===== config.mk =====
export PLATFORM = ihp-sg13g2
export DESIGN_NAME = f_regfile_wb_ctrl_flat
export DESIGN_NICKNAME = d
export VERILOG_FILES = /design/src/rtl/fp_pkg.sv /design/src/rtl/f_regfile_wb_ctrl_if.sv /design/src/rtl/f_wb_rr_arbiter.sv /design/src/rtl/f_regfile_wb_ctrl.sv /design/src/flat_wrapper.sv
export SDC_FILE = /design/constraint.sdc
export NUM_CORES = 1
export LEC_CHECK = 0
export ABC_AREA = 1
export BUFFER_PORTS_ARGS = -buffer_cell sg13g2_buf_2
export CAP_MARGIN = 20
export CELL_PAD_IN_SITES_DETAIL_PLACEMENT = 1
export CELL_PAD_IN_SITES_GLOBAL_PLACEMENT = 2
export CORE_ASPECT_RATIO = 0.5
export CORE_UTILIZATION = 32
export DETAILED_ROUTE_END_ITERATION = 12
export GPL_TIMING_DRIVEN = 0
export PLACE_DENSITY = 0.91
export SYNTH_ARGS = -nofsm -noshare
export SYNTH_HDL_FRONTEND = slang
export SYNTH_SLANG_ARGS = --single-unit
export TNS_END_PERCENT = 10

===== constraint.sdc =====
create_clock -name clk -period 1.92 [get_ports clk]
set_input_delay 0.096 -clock clk [delete_from_list [all_inputs] [get_ports clk]]
set_output_delay 0.096 -clock clk [all_outputs]
set_load 0.02 [all_outputs]

===== src/rtl/fp_pkg.sv =====
// rtl/fp_pkg.sv - shared constants and types for the FP register file write-back controller
package fp_pkg;

  localparam int NUM_REGS = 32;
  localparam int IDX_W    = 5;
  localparam int DATA_W   = 32;

  // One write-back request as seen at the register file port
  typedef struct packed {
    logic              valid;
    logic [IDX_W-1:0]  rd;
    logic [DATA_W-1:0] data;
  } fwb_req_t;

  // Write-back source identity, used to remember who was granted last
  typedef enum logic {
    WB_FPU = 1'b0,
    WB_LD  = 1'b1
  } wb_src_e;

endpackage


===== src/rtl/f_regfile_wb_ctrl_if.sv =====
// rtl/f_regfile_wb_ctrl_if.sv - issue, write-back and register file port bundle
interface f_regfile_wb_ctrl_if;
  import fp_pkg::*;

  // Issue side
  logic              issue_valid;
  logic              issue_wr_f;
  logic [IDX_W-1:0]  issue_rd;
  logic [IDX_W-1:0]  issue_rs1;
  logic [IDX_W-1:0]  issue_rs2;
  logic [IDX_W-1:0]  issue_rs3;
  logic [2:0]        issue_rs_used;
  logic              issue_stall;

  // FPU result requester
  logic              fpu_wb_valid;
  logic [IDX_W-1:0]  fpu_wb_rd;
  logic [DATA_W-1:0] fpu_wb_data;
  logic              fpu_wb_ready;

  // Load result requester
  logic              ld_wb_valid;
  logic [IDX_W-1:0]  ld_wb_rd;
  logic [DATA_W-1:0] ld_wb_data;
  logic              ld_wb_ready;

  // Register file write port and status
  logic              rf_wb_en;
  logic [IDX_W-1:0]  rf_rd_index;
  logic [DATA_W-1:0] rf_wb_data;
  logic [NUM_REGS-1:0] busy_vec;
  logic              wb_err;

  // Controller side
  modport slave (
    input  issue_valid, issue_wr_f, issue_rd, issue_rs1, issue_rs2, issue_rs3, issue_rs_used,
    output issue_stall,
    input  fpu_wb_valid, fpu_wb_rd, fpu_wb_data,
    output fpu_wb_ready,
    input  ld_wb_valid, ld_wb_rd, ld_wb_data,
    output ld_wb_ready,
    output rf_wb_en, rf_rd_index, rf_wb_data, busy_vec, wb_err
  );

  // Decode/FPU/LSU side
  modport master (
    output issue_valid, issue_wr_f, issue_rd, issue_rs1, issue_rs2, issue_rs3, issue_rs_used,
    input  issue_stall,
    output fpu_wb_valid, fpu_wb_rd, fpu_wb_data,
    input  fpu_wb_ready,
    output ld_wb_valid, ld_wb_rd, ld_wb_data,
    input  ld_wb_ready,
    input  rf_wb_en, rf_rd_index, rf_wb_data, busy_vec, wb_err
  );

endinterface


===== src/rtl/f_wb_rr_arbiter.sv =====
// rtl/f_wb_rr_arbiter.sv - two-requester round-robin arbiter for the FP write port
module f_wb_rr_arbiter
  import fp_pkg::*;
(
  input  logic clk,
  input  logic rst,
  input  logic i_fpu_valid,
  input  logic i_ld_valid,
  output logic o_fpu_grant,
  output logic o_ld_grant
);

  // Starts as LD so the FPU wins the first conflict
  wb_src_e r_last_grant;

  // The port is free every cycle: a lone requester always wins, a conflict alternates
  always_comb begin
    o_fpu_grant = i_fpu_valid & (~i_ld_valid | (r_last_grant == WB_LD));
    o_ld_grant  = i_ld_valid  & (~i_fpu_valid | (r_last_grant == WB_FPU));
  end

  // Remember the winner; idle cycles leave the history untouched
  always_ff @(posedge clk or posedge rst) begin
    if (rst) begin
      r_last_grant <= WB_LD;
    end else if (o_fpu_grant) begin
      r_last_grant <= WB_FPU;
    end else if (o_ld_grant) begin
      r_last_grant <= WB_LD;
    end
  end

endmodule


===== src/rtl/f_regfile_wb_ctrl.sv =====
// rtl/f_regfile_wb_ctrl.sv - FP write-back arbitration, output stage and hazard scoreboard
module f_regfile_wb_ctrl #(
  parameter int NUM_REGS = fp_pkg::NUM_REGS,
  parameter int IDX_W    = fp_pkg::IDX_W,
  parameter int DATA_W   = fp_pkg::DATA_W
) (
  input  logic                 clk,
  input  logic                 rst,
  f_regfile_wb_ctrl_if.slave   bus
);
  import fp_pkg::*;

  logic                w_fpu_grant;
  logic                w_ld_grant;
  fwb_req_t            w_sel;
  logic                w_src_hit;
  logic                w_stall;
  logic                w_issue_fire;
  logic                w_err_hit;
  logic [NUM_REGS-1:0] w_busy_set;
  logic [NUM_REGS-1:0] w_busy_clr;
  logic [NUM_REGS-1:0] w_busy_nxt;

  logic [NUM_REGS-1:0] r_busy;
  logic                r_wb_en;
  logic [IDX_W-1:0]    r_rd_index;
  logic [DATA_W-1:0]   r_wb_data;
  logic                r_err;

  f_wb_rr_arbiter u_arb (
    .clk         (clk),
    .rst         (rst),
    .i_fpu_valid (bus.fpu_wb_valid),
    .i_ld_valid  (bus.ld_wb_valid),
    .o_fpu_grant (w_fpu_grant),
    .o_ld_grant  (w_ld_grant)
  );

  // Select the granted payload for the output stage
  always_comb begin
    w_sel = '0;
    if (w_fpu_grant) begin
      w_sel.valid = 1'b1;
      w_sel.rd    = bus.fpu_wb_rd;
      w_sel.data  = bus.fpu_wb_data;
    end else if (w_ld_grant) begin
      w_sel.valid = 1'b1;
      w_sel.rd    = bus.ld_wb_rd;
      w_sel.data  = bus.ld_wb_data;
    end
  end

  // Hazard detection and scoreboard next state; bit 0 is pinned clear since f0 reads as zero
  always_comb begin
    w_src_hit    = (bus.issue_rs_used[0] & r_busy[bus.issue_rs1])
                 | (bus.issue_rs_used[1] & r_busy[bus.issue_rs2])
                 | (bus.issue_rs_used[2] & r_busy[bus.issue_rs3]);
    w_stall      = bus.issue_valid & (w_src_hit | (bus.issue_wr_f & r_busy[bus.issue_rd]));
    w_issue_fire = bus.issue_valid & ~w_stall & bus.issue_wr_f & (bus.issue_rd != '0);
    w_busy_set   = w_issue_fire ? (NUM_REGS'(1) << bus.issue_rd) : '0;
    // Clear only from the registered write so a dependent cannot read before the RF update lands
    w_busy_clr   = r_wb_en ? (NUM_REGS'(1) << r_rd_index) : '0;
    w_busy_nxt   = ((r_busy & ~w_busy_clr) | w_busy_set) & ~NUM_REGS'(1);
    // A write-back to a register nobody is waiting on indicates a pipeline bookkeeping bug
    w_err_hit    = w_sel.valid & (w_sel.rd != '0) & ~r_busy[w_sel.rd];
  end

  // Output stage: one cycle between grant and register file write; idle keeps index/data
  always_ff @(posedge clk or posedge rst) begin
    if (rst) begin
      r_wb_en    <= 1'b0;
      r_rd_index <= '0;
      r_wb_data  <= '0;
    end else begin
      r_wb_en <= w_sel.valid;
      if (w_sel.valid) begin
        r_rd_index <= w_sel.rd;
        r_wb_data  <= w_sel.data;
      end
    end
  end

  // Scoreboard and sticky error flag
  always_ff @(posedge clk or posedge rst) begin
    if (rst) begin
      r_busy <= '0;
      r_err  <= 1'b0;
    end else begin
      r_busy <= w_busy_nxt;
      if (w_err_hit) begin
        r_err <= 1'b1;
      end
    end
  end

  assign bus.issue_stall  = w_stall;
  assign bus.fpu_wb_ready = w_fpu_grant;
  assign bus.ld_wb_ready  = w_ld_grant;
  assign bus.rf_wb_en     = r_wb_en;
  assign bus.rf_rd_index  = r_rd_index;
  assign bus.rf_wb_data   = r_wb_data;
  assign bus.busy_vec     = r_busy;
  assign bus.wb_err       = r_err;

endmodule


===== src/flat_wrapper.sv =====
// flat-port wrapper written by rule: the top's interface ports become plain ports
module f_regfile_wb_ctrl_flat import fp_pkg::*;
#(
  parameter int NUM_REGS = fp_pkg::NUM_REGS,
  parameter int IDX_W    = fp_pkg::IDX_W,
  parameter int DATA_W   = fp_pkg::DATA_W
)
  (clk, rst, bus_issue_valid, bus_issue_wr_f, bus_issue_rd, bus_issue_rs1, bus_issue_rs2, bus_issue_rs3, bus_issue_rs_used, bus_issue_stall, bus_fpu_wb_valid, bus_fpu_wb_rd, bus_fpu_wb_data, bus_fpu_wb_ready, bus_ld_wb_valid, bus_ld_wb_rd, bus_ld_wb_data, bus_ld_wb_ready, bus_rf_wb_en, bus_rf_rd_index, bus_rf_wb_data, bus_busy_vec, bus_wb_err);
  f_regfile_wb_ctrl_if bus_i ();
  input  logic clk;
  input  logic rst;
  input wire logic [$bits(bus_i.issue_valid)-1:0] bus_issue_valid;
  input wire logic [$bits(bus_i.issue_wr_f)-1:0] bus_issue_wr_f;
  input wire logic [$bits(bus_i.issue_rd)-1:0] bus_issue_rd;
  input wire logic [$bits(bus_i.issue_rs1)-1:0] bus_issue_rs1;
  input wire logic [$bits(bus_i.issue_rs2)-1:0] bus_issue_rs2;
  input wire logic [$bits(bus_i.issue_rs3)-1:0] bus_issue_rs3;
  input wire logic [$bits(bus_i.issue_rs_used)-1:0] bus_issue_rs_used;
  output wire logic [$bits(bus_i.issue_stall)-1:0] bus_issue_stall;
  input wire logic [$bits(bus_i.fpu_wb_valid)-1:0] bus_fpu_wb_valid;
  input wire logic [$bits(bus_i.fpu_wb_rd)-1:0] bus_fpu_wb_rd;
  input wire logic [$bits(bus_i.fpu_wb_data)-1:0] bus_fpu_wb_data;
  output wire logic [$bits(bus_i.fpu_wb_ready)-1:0] bus_fpu_wb_ready;
  input wire logic [$bits(bus_i.ld_wb_valid)-1:0] bus_ld_wb_valid;
  input wire logic [$bits(bus_i.ld_wb_rd)-1:0] bus_ld_wb_rd;
  input wire logic [$bits(bus_i.ld_wb_data)-1:0] bus_ld_wb_data;
  output wire logic [$bits(bus_i.ld_wb_ready)-1:0] bus_ld_wb_ready;
  output wire logic [$bits(bus_i.rf_wb_en)-1:0] bus_rf_wb_en;
  output wire logic [$bits(bus_i.rf_rd_index)-1:0] bus_rf_rd_index;
  output wire logic [$bits(bus_i.rf_wb_data)-1:0] bus_rf_wb_data;
  output wire logic [$bits(bus_i.busy_vec)-1:0] bus_busy_vec;
  output wire logic [$bits(bus_i.wb_err)-1:0] bus_wb_err;
  assign bus_i.issue_valid = bus_issue_valid;
  assign bus_i.issue_wr_f = bus_issue_wr_f;
  assign bus_i.issue_rd = bus_issue_rd;
  assign bus_i.issue_rs1 = bus_issue_rs1;
  assign bus_i.issue_rs2 = bus_issue_rs2;
  assign bus_i.issue_rs3 = bus_issue_rs3;
  assign bus_i.issue_rs_used = bus_issue_rs_used;
  assign bus_issue_stall = bus_i.issue_stall;
  assign bus_i.fpu_wb_valid = bus_fpu_wb_valid;
  assign bus_i.fpu_wb_rd = bus_fpu_wb_rd;
  assign bus_i.fpu_wb_data = bus_fpu_wb_data;
  assign bus_fpu_wb_ready = bus_i.fpu_wb_ready;
  assign bus_i.ld_wb_valid = bus_ld_wb_valid;
  assign bus_i.ld_wb_rd = bus_ld_wb_rd;
  assign bus_i.ld_wb_data = bus_ld_wb_data;
  assign bus_ld_wb_ready = bus_i.ld_wb_ready;
  assign bus_rf_wb_en = bus_i.rf_wb_en;
  assign bus_rf_rd_index = bus_i.rf_rd_index;
  assign bus_rf_wb_data = bus_i.rf_wb_data;
  assign bus_busy_vec = bus_i.busy_vec;
  assign bus_wb_err = bus_i.wb_err;
  f_regfile_wb_ctrl #(.NUM_REGS(NUM_REGS), .IDX_W(IDX_W), .DATA_W(DATA_W)) u_core (.clk(clk), .rst(rst), .bus(bus_i));
endmodule

; Yosys cells after proc, flatten, opt, wreduce, memory -nomap -nowiden
; Cells that the tools add are included.
[classes]
n_reduce_logical = 3
bitwise_logic = 25
magnitude_cmp = 5
muxes = 16
shifts = 2
[op_table]
columns = op, n
row1 = 38-bit two-way mux, 2
row2 = 32-bit two-way mux, 2
row3 = "1-bit by 5-bit << shifter with 32-bit output, first input constant", 2
row4 = 32-bit bitwise AND, 1
row5 = 32-bit inverter, 1
row6 = 32-bit bitwise OR, 1
row7 = "5-bit by 6-bit less-than comparator with 1-bit output, second input constant", 5
row8 = 1-bit binary-select mux with 5-bit select, 5
row9 = 1-bit bitwise AND, 12
row10 = 5-bit nonzero test, 2
row11 = 1-bit two-way mux, 7
row12 = 1-bit inverter, 5
row13 = 1-bit bitwise OR, 5
row14 = 2-bit nonzero test, 1
[totals]
input_bits = 103
out_inout_bits = 74
ff_bits = 71
elab_cells = 57

; Logic depth before layout (Yosys ltp)
; Gate-level depths: netlist of run 1.
[logic_depth]
depth_word = 13
mapped_depth = 17
mapped_depth_nobuf = 15

; Cells and area by module
; From an unflattened synthesis of run 1, not the netlist that was laid out.
[hier_totals]
cells_unflattened = 796
area_unflattened_um2 = 10058.8
[modules_own_cells]
columns = module, seq_area_each_um2, area_per_inst_um2, instances, cells_per_inst
row1 = f_regfile_wb_ctrl, 3429.2, 9915.5, 1, 786
row2 = f_wb_rr_arbiter, 49.0, 143.3, 1, 10

; Least setup slack after synthesis of run 1
; Ideal clock, no wire load.
[synth_path]
path_kind = reg2reg
startpoint = register u_core.r_busy[7] (netlist: u_core.bus.busy_vec[7])
endpoint = register u_core.r_busy[22] (netlist: u_core.bus.busy_vec[22])
path_slack_ns = 0.702
path_buffers = 1
path_stages_with_launch = 15
arrival_time_ns = 1.100
t_required_ns = 1.802
synth_period_minus_slack_ns = 1.218
setup_time_ns = 0.118
path_cell_list = dfrbpq_1 -> inv_1 -> nor2_1 -> nor2_1 -> nand3_1 -> nand2_1 -> nand2_1 -> nor2_2 -> nor2b_2 -> nand2_1 -> nand2_2 -> nor2_2 -> buf_8 -> nand3_1 -> nand2_1
[synth_between]
elab_chain_cells = 13
elab_cells_between_ends = 22
cone_classes = mux (9) / bitwise (13)
[synth_rtl]
columns = element, line
row1 = start: declaration, f_regfile_wb_ctrl.sv:24  ; logic [NUM_REGS-1:0] r_busy;
row2 = start signal: assignment, f_regfile_wb_ctrl.sv:89  ; r_busy <= w_busy_nxt;
row3 = 1-bit binary-select mux with 5-bit select (on tied branches), "f_regfile_wb_ctrl.sv:55, f_regfile_wb_ctrl.sv:56"
row4 = 1-bit two-way mux (on tied branches), "f_regfile_wb_ctrl.sv:55, f_regfile_wb_ctrl.sv:56"
row5 = 1-bit bitwise AND (on tied branches), "f_regfile_wb_ctrl.sv:55, f_regfile_wb_ctrl.sv:56"
row6 = 1-bit bitwise OR, f_regfile_wb_ctrl.sv:56  ; | (bus.issue_rs_used[1] & r_busy[bus.issue_rs2])
row7 = 1-bit bitwise OR, f_regfile_wb_ctrl.sv:57  ; | (bus.issue_rs_used[2] & r_busy[bus.issue_rs3]);
row8 = 1-bit bitwise OR (*), f_regfile_wb_ctrl.sv:58  ; w_stall = bus.issue_valid & (w_src_hit | (bus.issue_wr_f & r_busy[bus.issue_rd]));
row9 = 1-bit bitwise AND (*), f_regfile_wb_ctrl.sv:58
row10 = 1-bit inverter (*), f_regfile_wb_ctrl.sv:59  ; w_issue_fire = bus.issue_valid & ~w_stall & bus.issue_wr_f & (bus.issue_rd != '0);
row11 = 1-bit bitwise AND (*) (3 in a row), f_regfile_wb_ctrl.sv:59
row12 = 32-bit two-way mux (*), f_regfile_wb_ctrl.sv:60  ; w_busy_set = w_issue_fire ? (NUM_REGS'(1) << bus.issue_rd) : '0;
row13 = 32-bit bitwise OR (*), f_regfile_wb_ctrl.sv:63  ; w_busy_nxt = ((r_busy & ~w_busy_clr) | w_busy_set) & ~NUM_REGS'(1);
row14 = via u_core.w_busy_nxt[22], f_regfile_wb_ctrl.sv:22  ; logic [NUM_REGS-1:0] w_busy_nxt;
; The timed path passes the listed nets; every way through them passes the cells marked *. The select of a mux whose other input is x is not followed.
; A chain may end at the register's enable or synchronous reset.

; Worst setup path in the final report of run 1
[layout_path]
startpoint = register u_core.r_busy[6] (netlist: u_core.bus.busy_vec[6])
endpoint = output port bus_issue_stall
[layout_between]
elab_chain_cells = 7
elab_cells_between_ends = 16
cone_classes = mux (8) / bitwise (8)
[layout_rtl]
columns = element, line
row1 = 1-bit binary-select mux with 5-bit select (on tied branches), "f_regfile_wb_ctrl.sv:55, f_regfile_wb_ctrl.sv:56"
row2 = 1-bit two-way mux (on tied branches), "f_regfile_wb_ctrl.sv:55, f_regfile_wb_ctrl.sv:56"
row3 = 1-bit bitwise AND (on tied branches), "f_regfile_wb_ctrl.sv:55, f_regfile_wb_ctrl.sv:56"
row4 = 1-bit bitwise OR, f_regfile_wb_ctrl.sv:56
row5 = 1-bit bitwise OR, f_regfile_wb_ctrl.sv:57
row6 = 1-bit bitwise OR (*), f_regfile_wb_ctrl.sv:58
row7 = 1-bit bitwise AND (*), f_regfile_wb_ctrl.sv:58
row8 = end: declaration, flat_wrapper.sv:19  ; output wire logic [$bits(bus_i.issue_stall)-1:0] bus_issue_stall;
; Mark *: on every way between the ends. The rest lies on a longest branch, timed or not. The select of a mux whose other input is x is not followed.

==> results.yml, run 1 <==
run_status:
  status: "finished, violations left"
  violations: "max-fanout violations"
global_routing:
  grt_use_total_pct: 10.4
  grt_pass1_vias: 6962
  grt_pass1_wl_microns: 54000
  grt_max_degree: 17
  antenna_found_initial: 0
  grt_overflow: 0
clock_tree:
  htreeDepth: 4
  insertion_delay_ns: 0.30
  cts_tree: "done"
  cts-root-buf: "buf_8"
  path_clk_slew_ns: 0.03
  cts_made_buffers: 17
  cts_sinks: 71
  cts_buffer_depth: 2
sta:
  skew_ns: 0.0119
  setup_viol: 0
  period_share_pct: 92.5
  timing.final.hold_violations: 0
  worst_pin_slew_ns: 0.273
  final.min_clock_period_ns: 1.78
  drv_fanout: 1
  fmax_ghz: 0.563
  final.setup.worst_slack_ns: 0.144
  drv_slew: 0
  relSlewSlack_pct: 89.1
routing:
  first_pass_iters: 5
  wl_microns: 36300
  vias_per_cell: 6.36
  drt-initial-drc-count: 475
  wl_metal4_microns: 1860
  route.metal3.wl_microns: 14600
  ant_nets: 0
  post_drt_wl_per_cell_microns: 33.4
  vias: 6924
  drc: 0
  wl_metal2_microns: 19800
  routed.top_layer: "Metal5"
worst_setup_path:
  crit_arrival_ns: 1.68
  cp_top_family: "simple AND/OR/NAND/NOR gates"
  r2r_setup_slack_ns: 0.15
  required_ns: 1.82
  worstPathCellList: "inv_1 > nand2_1 > nand3_1 > nand3_1 > nand2_1 > nand2_1 > nor2_1 > nor2b_1 > nand2_1 > nand2_1 > nor2_2 > buf_8 > buf_8 > nor2b_1 > buf_2"
  endpoint_kind: "output pin"
  criticalPathCategory: "flip-flop to output pin"
  timing.rr.end: "u_core.bus.busy_vec[11]$_DFF_PP0_"
  critPathMaxStageDelay_ns: 0.21
  start_kind: "flip-flop"
  worstRegToRegCells: 16
  cp_max_fo: 5
  path_buf_inv: 4
  slowest_stage: "inv_1"
  worstReg2RegStart: "u_core.bus.busy_vec[6]$_DFF_PP0_"
  path_common_cell: "nand2_1"
logic_synthesis:
  synth-seq-cells: 71
  synth_cell_types: 28
  yosysWarnings: 1
  synthFlopType: "dfrbpq_1"
  synth_area_leaders: "dfrbpq_1 35%, nand2_1 16%, nand3_1 13%"
  syn_area_per_cell_sq_um: 12.5
  ys_seq_area_share_pct: 35.2
  syn_inst: 792
  syn-num-nets: 895
  synth_top_area_cell: "dfrbpq_1"
  synth_area_sq_um: 9880
  synth_top_area_share_pct: 35.2
placement:
  place.gp.congestion: 0.585
  io_buffers: 166
  hpwl_microns: 28200
  dp_cells: 1024
  dp_slack_ns: -0.253
  placed_cell_area_sq_um: 11900
cells_and_area:
  drive_gt1_share_pct: 25.1
  area_growth_pct: 34.6
  diodes: 0
  fin_area_sq_um: 13300
  final_cell_count_no_fill: 1088
  fin_nets: 1184
floorplan:
  start_util_pct: 32.9
  core_sq_um: 30000
  num_io_pins: 177
  core.rowCount: 32
  dieHeight_microns: 159
  die_width_microns: 283
  n_tap_cell: 0
  dieArea_sq_um: 45100
hold_path:
  min_path_cells: 3
  hold_path_class: "primary input to flip-flop"
  min_from: "bus_ld_wb_data[0]"
  hold_end: "u_core.bus.rf_wb_data[0]$_DFFE_PP0P_"
pwr:
  power_leakage_nw: 1030
  total_power_mw: 6.80
  powerDensity_nw_per_um2: 512
  peakVddDrop_v: 0.0108
job:
  cap_viol_max_count: 0
-- timing repair --
item / 4_1_cts / 5_1_grt
endpoints found under the hold margin: 22 / 0
setup buffers: 0 / 4
setup endpoints to repair: 0 / 26
resized for setup: 0 / 18
hold buffers: 34 / 0
-- flip-flops by register name (all words and copies together), names as in the netlist --
signal	count
u_core.bus.rf_wb_data	32
u_core.bus.rf_wb_en	1
u_core.bus.busy_vec	31
u_core.u_arb.r_last_grant	1
u_core.bus.rf_rd_index	5
u_core.bus.wb_err	1
-- cell usage after synthesis (all sizes together) (6+ instances only) --
cell type	number
nor4	31
o21ai	54
nand3	144
dfrbpq	71
nor2	42
a21oi	33
buf	63
nor2b	8
inv	71
a22oi	38
nand2	219
nor3	7
nand4	6
-- layout make-up --
class	count	area (sq um)
inverters	71	494
multi-input cells	586	5060
flip-flops and latches	71	3490
plain buffers	63	862
tie cells	1	7.26
repair buffers	270	2590
clock buffers	17	749
clock inverters	9	49.0
fillers	2227	16700
-- report_power, final --
group	switching (mW)	internal (mW)	total (mW)
logic	1.31	0.752	2.06
clock network	0.544	1.26	1.80
registers	0.420	2.52	2.94
-- cell usage in the layout, fill, tap and decap left out, types with 2 or more instances in the layout --
| master | Yosys | layout |
|---|---|---|
| dlygate4sd3_1 | 0 | 34 |
| buf_1 | 26 | 93 |
| buf_8 | 12 | 14 |
| nor2_1 | 31 | 31 |
| inv_4 | 7 | 8 |
| nor2b_2 | 2 | 2 |
| a22oi_1 | 38 | 38 |
| buf_4 | 10 | 10 |
| buf_16 | 3 | 19 |
| nor2b_1 | 6 | 6 |
| nand2_2 | 4 | 4 |
| nand4_1 | 6 | 6 |
| nand2_1 | 215 | 215 |
| nor4_1 | 31 | 31 |
| o21ai_1 | 54 | 54 |
| dfrbpq_1 | 71 | 65 |
| inv_8 | 3 | 3 |
| nand2b_1 | 2 | 2 |
| dfrbpq_2 | 0 | 6 |
| a21oi_1 | 33 | 33 |
| nor3_1 | 6 | 6 |
| inv_2 | 6 | 14 |
| nand3_1 | 144 | 144 |
| inv_1 | 55 | 55 |
| buf_2 | 12 | 180 |
| nor2_2 | 11 | 11 |
-- stage by stage --
| step | util (%) | hold WS (ns) | setup TNS, ns |
|---|---|---|---|
| 3_5_place_dp | 39.5 | 0.288 | -5.26 |
| 2_1_floorplan | - | 0.224 | 0 |
| 5_1_grt | 44.3 | 0.00345 | -0.0128 |
| 3_3_place_gp | 37.9 | 0.286 | -12.68 |
| 6_report | 44.3 | 0.00512 | 0 |
| 4_1_cts | 44.0 | 0.000712 | 0 |
-- routing by layer --
metal   global-route usage (%)  vias to the layer above
Metal3                    15.2                      249
Metal4                   0.306                       10
Metal1                       -                     3329
Metal5                       0                        -
Metal2                    27.6                     3336
-- worst max-delay path by stage --
stage / from / cells past startpoint / to / slack, ns
after detailed placement: bus_issue_rd[1] / 20 / u_core.bus.busy_vec[16]$_DFF_PP0_ / -0.25
after CTS: bus_issue_rd[1] / 19 / bus_issue_stall / 0.001
final: u_core.bus.busy_vec[6]$_DFF_PP0_ / 15 / bus_issue_stall / 0.14
after global placement: rst / 2 / u_core.bus.rf_rd_index[1]$_DFFE_PP0P_ / -0.20
after global routing: u_core.bus.busy_vec[6]$_DFF_PP0_ / 16 / u_core.bus.busy_vec[29]$_DFF_PP0_ / -0.008
after floorplan: rst / 1 / u_core.bus.busy_vec[10]$_DFF_PP0_ / 0.38
-- logic make-up (layout without fill, tap and decap cells) --
logic type / Yosys count / in the layout / synth area share (%)
other: 1 / 1 / 0.0735
flip-flops: 71 / 71 / 35.2
AO/OA/AOI/OAI: 125 / 125 / 12.2
AND/OR/NAND/NOR: 461 / 461 / 39.0
buffers and inverters: 134 / 430 / 13.5
-- tightest hold or removal path: stages --
cell     delay [ns]
buf_2          0.06
a22oi_1        0.05
nand2_1        0.03
No activity file was read; power rests on OpenSTA's default activity.
==> run 2: changes to the inputs <==
--- a/config.mk
+++ b/config.mk
@@ -10,7 +10,7 @@
 export CAP_MARGIN = 20
 export CELL_PAD_IN_SITES_DETAIL_PLACEMENT = 1
 export CELL_PAD_IN_SITES_GLOBAL_PLACEMENT = 2
-export CORE_ASPECT_RATIO = 0.5
+export CORE_ASPECT_RATIO = 0.75
 export CORE_UTILIZATION = 32
 export DETAILED_ROUTE_END_ITERATION = 12
 export GPL_TIMING_DRIVEN = 0
==> run 2 against run 1 <==
  * The flow still finishes with violations (max-fanout violations)
  * Largest cell class unchanged
  * Flip-flop and latch count stayed put
  * Setup slack gained 0.0083 ns
  * Critical path depth down 2
==> results.yml, run 2 (synthesized netlist as in run 1, its figures left out) <==
run_status:
  status: "finished, violations left"
  violations: "max-fanout violations"
worst_setup_path:
  cp_top_family: "simple AND/OR/NAND/NOR gates"
  start_kind: "flip-flop"
  criticalPathCategory: "flip-flop to output pin"
  critPathMaxStageDelay_ns: 0.31
  worstPathCellList: "inv_1 > nand2_1 > nand3_1 > nand3_1 > nand3_1 > nand3_1 > nand2_1 > nand2_2 > nor2_2 > buf_8 > buf_8 > nor2b_1 > buf_2"
  endpoint_kind: "output pin"
  required_ns: 1.82
  crit_arrival_ns: 1.67
  slowest_stage: "dfrbpq_1"
  cp_max_fo: 5
  path_buf_inv: 4
  worstRegToRegCells: 16
  path_common_cell: "nand3_1"
  cp_num_cells: 13
floorplan:
  start_util_pct: 33.1
  dieArea_sq_um: 44500
  core.rowCount: 39
  core_sq_um: 29900
  die_width_microns: 238
  n_tap_cell: 0
  num_io_pins: 177
  dieHeight_microns: 187
cells_and_area:
  layout.cells.most_common: "nand2_1"
  final_cell_count_no_fill: 1097
  fin_area_sq_um: 13400
  area_growth_pct: 35.9
  largest_reg_flops: 32
  drive_gt1_share_pct: 25.3
  layout_common_cells: "214 x nand2_1, 178 x buf_2, 144 x nand3_1"
  diodes: 0
  utilization_pct: 45.0
  fin_nets: 1193
hold_path:
  min_path_cells: 3
  hold_path_class: "primary input to flip-flop"
global_routing:
  grt_max_degree: 17
  antenna_found_initial: 0
  grt_use_total_pct: 10.7
  grt_pass1_wl_microns: 53400
  grt_pass1_vias: 7016
  grt_overflow: 0
sta:
  skew_ns: 0.0122
  final.min_clock_period_ns: 1.77
  worst_pin_slew_ns: 0.278
  setup_viol: 0
  period_share_pct: 92.1
  timing.final.hold_violations: 0
  drv_slew: 0
  finalSetupTns_ns: 0
  final.setup.worst_slack_ns: 0.153
  fmax_ghz: 0.566
  rsz0062_at_grt: "false"
  drv_fanout: 1
  holdWs_ns: 0.0114
  relSlewSlack_pct: 88.9
routing:
  ant_nets: 0
  drt-initial-drc-count: 401
  post_drt_wl_per_cell_microns: 33.9
  wl_microns: 37200
  first_pass_iters: 4
  drc: 0
  vias_per_cell: 6.18
  wl_metal4_microns: 1440
  route.metal3.wl_microns: 16700
  vias: 6781
  wl_metal2_microns: 19000
clock_tree:
  path_clk_slew_ns: 0.03
  cts_made_buffers: 17
  insertion_delay_ns: 0.30
  cts_sinks: 71
  cts_buffer_depth: 2
  cts_tree: "done"
  htreeDepth: 4
  cts-root-buf: "buf_8"
pwr:
  total_power_mw: 6.86
  powerDensity_nw_per_um2: 511
  power_leakage_nw: 1000
  peakVddDrop_v: 0.00829
job:
  cap_viol_max_count: 0
placement:
  hpwl_microns: 28700
  place.gp.congestion: 0.519
  io_buffers: 166
  dp_slack_ns: -0.161
  dp_cells: 1025
  placed_cell_area_sq_um: 11900
## run 2: changes by cell type in the layout (fill, tap and decap cells not counted)
cell,change
buf_1,+5
buf_2,-2
nand2_2,+1
nand2_1,-1
dfrbpq_2,+3
inv_1,-3
dfrbpq_1,-3
inv_2,+3
dlygate4sd3_1,+6
## run 2: report_power, final
group,switching (mW),internal (mW)
clock,0.549,1.26
combinational,1.31,0.760
sequential,0.458,2.52
total,2.32,4.54
## run 2: final timing paths
path,from,slack (ns),endpoint
worst max-delay path,u_core.bus.busy_vec[27]$_DFF_PP0_,0.15,bus_issue_stall
worst min-delay path,bus_ld_wb_data[22],0.01,u_core.bus.rf_wb_data[22]$_DFFE_PP0P_
worst max register to register,u_core.bus.busy_vec[15]$_DFF_PP0_,0.18,u_core.bus.busy_vec[11]$_DFF_PP0_
worst min register to register,u_core.bus.rf_wb_data[12]$_DFFE_PP0P_,0.30,u_core.bus.rf_wb_data[12]$_DFFE_PP0P_
max in group asynchronous,rst,1.12,u_core.bus.busy_vec[10]$_DFF_PP0_
min in group asynchronous,rst,0.42,u_core.bus.wb_err$_DFFE_PP0P_
## run 2: repair_timing
| action | 4_1_cts | 5_1_grt |
|---|---|---|
| pin swaps | 1 | 2 |
| setup buffers | 1 | 5 |
| resized for setup | 4 | 19 |
| setup endpoints to repair | 6 | 25 |
| hold buffers | 30 | 10 |
| endpoints found under the hold margin | 20 | 10 |
## run 2: tightest hold or removal path, delay by kind of cell
family,cells,cell delay (ns)
compound gates,1,0.06
buf+inv,1,0.05
simple gates,1,0.04
## run 2: final cells by class
cell class / instances / area, sq um
multi-input combinational: 586 / 5060
clock buffer: 17 / 749
tie: 1 / 7.26
inverter: 71 / 499
fill: 2267 / 16400
timing repair buffer: 279 / 2710
buffer: 63 / 862
clock inverter: 9 / 49.0
sequential: 71 / 3490
## run 2: per-layer routing
layer	vias up	GRT usage [%]	part of all wire, %
Metal1	3333	-	-
Metal2	3237	26.5	51
Metal3	209	17.4	45
Metal4	2	0.284	3.9
Metal5	-	0	0.027
==> run 3: changes to the inputs <==
--- a/config.mk
+++ b/config.mk
@@ -13,8 +13,9 @@
 export CORE_ASPECT_RATIO = 0.75
 export CORE_UTILIZATION = 32
 export DETAILED_ROUTE_END_ITERATION = 12
+export GPL_ROUTABILITY_DRIVEN = 0
 export GPL_TIMING_DRIVEN = 0
-export PLACE_DENSITY = 0.91
+export PLACE_DENSITY = 0.85
 export SYNTH_ARGS = -nofsm -noshare
 export SYNTH_HDL_FRONTEND = slang
 export SYNTH_SLANG_ARGS = --single-unit
==> run 3 against run 2 <==
  * The run still ends with max-fanout violations unresolved
  * Critical path depth is 1 higher
  * Fmax rose by 0.16%
  * Clock power barely moved
  * Die area stayed put
  * Final area fell by 0.24%
  * Routed wire length decreased by 1.9%
  * Global-route usage is 0.056 points higher
  * Combinational power is essentially flat
  * Setup slack improved by 0.0029 ns
  * Final cell count is 0.46% lower
  * Count of clock-buffer cells in the layout unchanged
==> results.yml, run 3 (synthesized netlist as in run 1, its figures left out) <==
floorplan:
  core.rowCount: 39
  n_tap_cell: 0
  start_util_pct: 33.1
  core_sq_um: 29900
  num_io_pins: 177
  die_width_microns: 238
  dieHeight_microns: 187
  dieArea_sq_um: 44500
hold_path:
  hold_path_class: "primary input to flip-flop"
worst_setup_path:
  required_ns: 2.09
  cp_max_fo: 8
  endpoint_kind: "flip-flop"
  crit_arrival_ns: 1.94
  criticalPathCategory: "flip-flop to flip-flop"
  slowest_stage: "dfrbpq_1"
  critPathMaxStageDelay_ns: 0.23
  start_kind: "flip-flop"
  worstPathCellList: "inv_1 > a21oi_1 > o21ai_1 > nand3_1 > nand3_1 > nand3_1 > nand2_1 > nand2_2 > nor2_2 > buf_8 > buf_8 > buf_1 > nand3_1 > nand2_1"
  path_common_cell: "nand3_1"
routing:
  drc: 0
  wl_metal4_microns: 1040
  wl_microns: 36500
  ant_nets: 0
  post_drt_wl_per_cell_microns: 33.4
  vias_per_cell: 6.12
  vias: 6688
  drt-initial-drc-count: 367
  first_pass_iters: 4
  route.metal3.wl_microns: 16800
  wl_metal2_microns: 18400
sta:
  relSlewSlack_pct: 88.9
  setup_viol: 0
  final.setup.worst_slack_ns: 0.155
  drv_fanout: 1
  timing.final.hold_violations: 0
  period_share_pct: 91.9
  rsz0062_at_grt: "false"
  drv_slew: 0
  holdWs_ns: 0.0173
  skew_ns: 0.00543
  finalSetupTns_ns: 0
  fmax_ghz: 0.567
  final.min_clock_period_ns: 1.76
  worst_pin_slew_ns: 0.278
clock_tree:
  path_clk_slew_ns: 0.03
  htreeDepth: 4
  insertion_delay_ns: 0.29
  cts-root-buf: "buf_8"
  cts_made_buffers: 17
  cts_tree: "done"
  cts_sinks: 71
  cts_buffer_depth: 2
global_routing:
  grt_use_total_pct: 10.8
  antenna_found_initial: 0
  grt_pass1_vias: 7137
  grt_max_degree: 17
  grt_overflow: 0
  grt_pass1_wl_microns: 53800
cells_and_area:
  nFillCells: 2254
  final_cell_count_no_fill: 1092
  drive_gt1_share_pct: 25.2
  fin_nets: 1188
  layout_common_cells: "214 x nand2_1, 180 x buf_2, 144 x nand3_1"
  seqCellArea_sq_um: 3490
  largest_reg_flops: 32
  diodes: 0
  layout.cells.most_common: "nand2_1"
  multi_input_area_sq_um: 5070
  area_growth_pct: 35.6
pwr:
  peakVddDrop_v: 0.0238
  p_sw_share_pct: 33.6
  power_leakage_nw: 1010
  pwr-share-clk_pct: 26.4
  p_seq_share_pct: 43.4
  powerDensity_nw_per_um2: 511
  p_comb_share_pct: 30.2
  switchingPower_mw: 2.30
  p_int_mw: 4.54
run_status:
  violations: "max-fanout violations"
  status: "finished, violations left"
placement:
  hpwl_microns: 28800
  io_buffers: 166
  dp_slack_ns: -0.177
  dp_cells: 1024
job:
  cap_viol_max_count: 0
-- run 3: changes by cell type in the layout (fill, tap and decap cells not counted), sizes merged --
cell         previous run  this run
dlygate4sd3            40        41
buf                   319       313
-- run 3: cell type report --
cell class                      instances  share of cell area (%)
Multi-Input combinational cell        586                    37.8
Sequential cell                        71                    26.1
Timing Repair Buffer                  274                    20.0
Buffer                                 63                    6.43
Clock buffer                           17                    5.59
Inverter                               71                    3.63
Clock inverter                          9                   0.366
Tie cell                                1                  0.0542
-- run 3: per-layer routing --
layer	share of wire, %	vias to the layer above	global-route usage, %
Metal3	46	140	17.9
Metal4	2.8	7	0.294
Metal5	0.56	-	0.107
Metal2	50	3220	25.9
Metal1	-	3321	-
-- run 3: critical path, delay by kind of cell (launching register included) --
| family | cells | cell delay (ns) |
|---|---|---|
| flops | 1 | 0.23 |
| buf+inv | 4 | 0.49 |
| compound gates | 2 | 0.15 |
| simple gates | 8 | 0.77 |
-- run 3: path summary, 6_finish.rpt --
path / from / to / slack, ns / cells after the start
worst max-delay path: u_core.bus.busy_vec[20]$_DFF_PP0_ / u_core.bus.busy_vec[16]$_DFF_PP0_ / 0.16 / 14
worst min-delay path: bus_ld_wb_data[15] / u_core.bus.rf_wb_data[15]$_DFFE_PP0P_ / 0.02 / 3
worst max register to register: u_core.bus.busy_vec[20]$_DFF_PP0_ / u_core.bus.busy_vec[16]$_DFF_PP0_ / 0.16 / 14
worst min register to register: u_core.bus.rf_wb_data[21]$_DFFE_PP0P_ / u_core.bus.rf_wb_data[21]$_DFFE_PP0P_ / 0.30 / 2
max in group asynchronous: rst / u_core.bus.busy_vec[7]$_DFF_PP0_ / 0.96 / 6
min in group asynchronous: rst / u_core.bus.wb_err$_DFFE_PP0P_ / 0.12 / 2
-- run 3: stage by stage --
| stage | util (%) | cell area, sq um | power, mW |
|---|---|---|---|
| 2_1_floorplan | - | 9880 | 3.85 |
| 3_3_place_gp | 38.1 | 11400 | 4.87 |
| 3_5_place_dp | 39.7 | 11900 | 4.94 |
| 4_1_cts | 44.7 | 13400 | 6.83 |
| 5_1_grt | 44.9 | 13400 | 7.18 |
| 6_report | 44.9 | 13400 | 6.85 |
-- run 3: power groups by stage --
stage / logic (mW) / registers [mW] / clock network [mW]
2_1_floorplan: 0.912 / 2.93 / 0
3_3_place_gp: 1.90 / 2.97 / 0
3_5_place_dp: 1.97 / 2.97 / 0
4_1_cts: 2.06 / 2.95 / 1.83
5_1_grt: 2.26 / 3.02 / 1.89
6_report: 2.06 / 2.97 / 1.81
-- run 3: repair_timing --
item | 4_1_cts | 5_1_grt
resized for setup | 1 | 18
setup buffers | 1 | 0
pin swaps | 1 | 1
hold buffers | 41 | 0
endpoints found under the hold margin | 23 | 0
setup endpoints to repair | 4 | 28
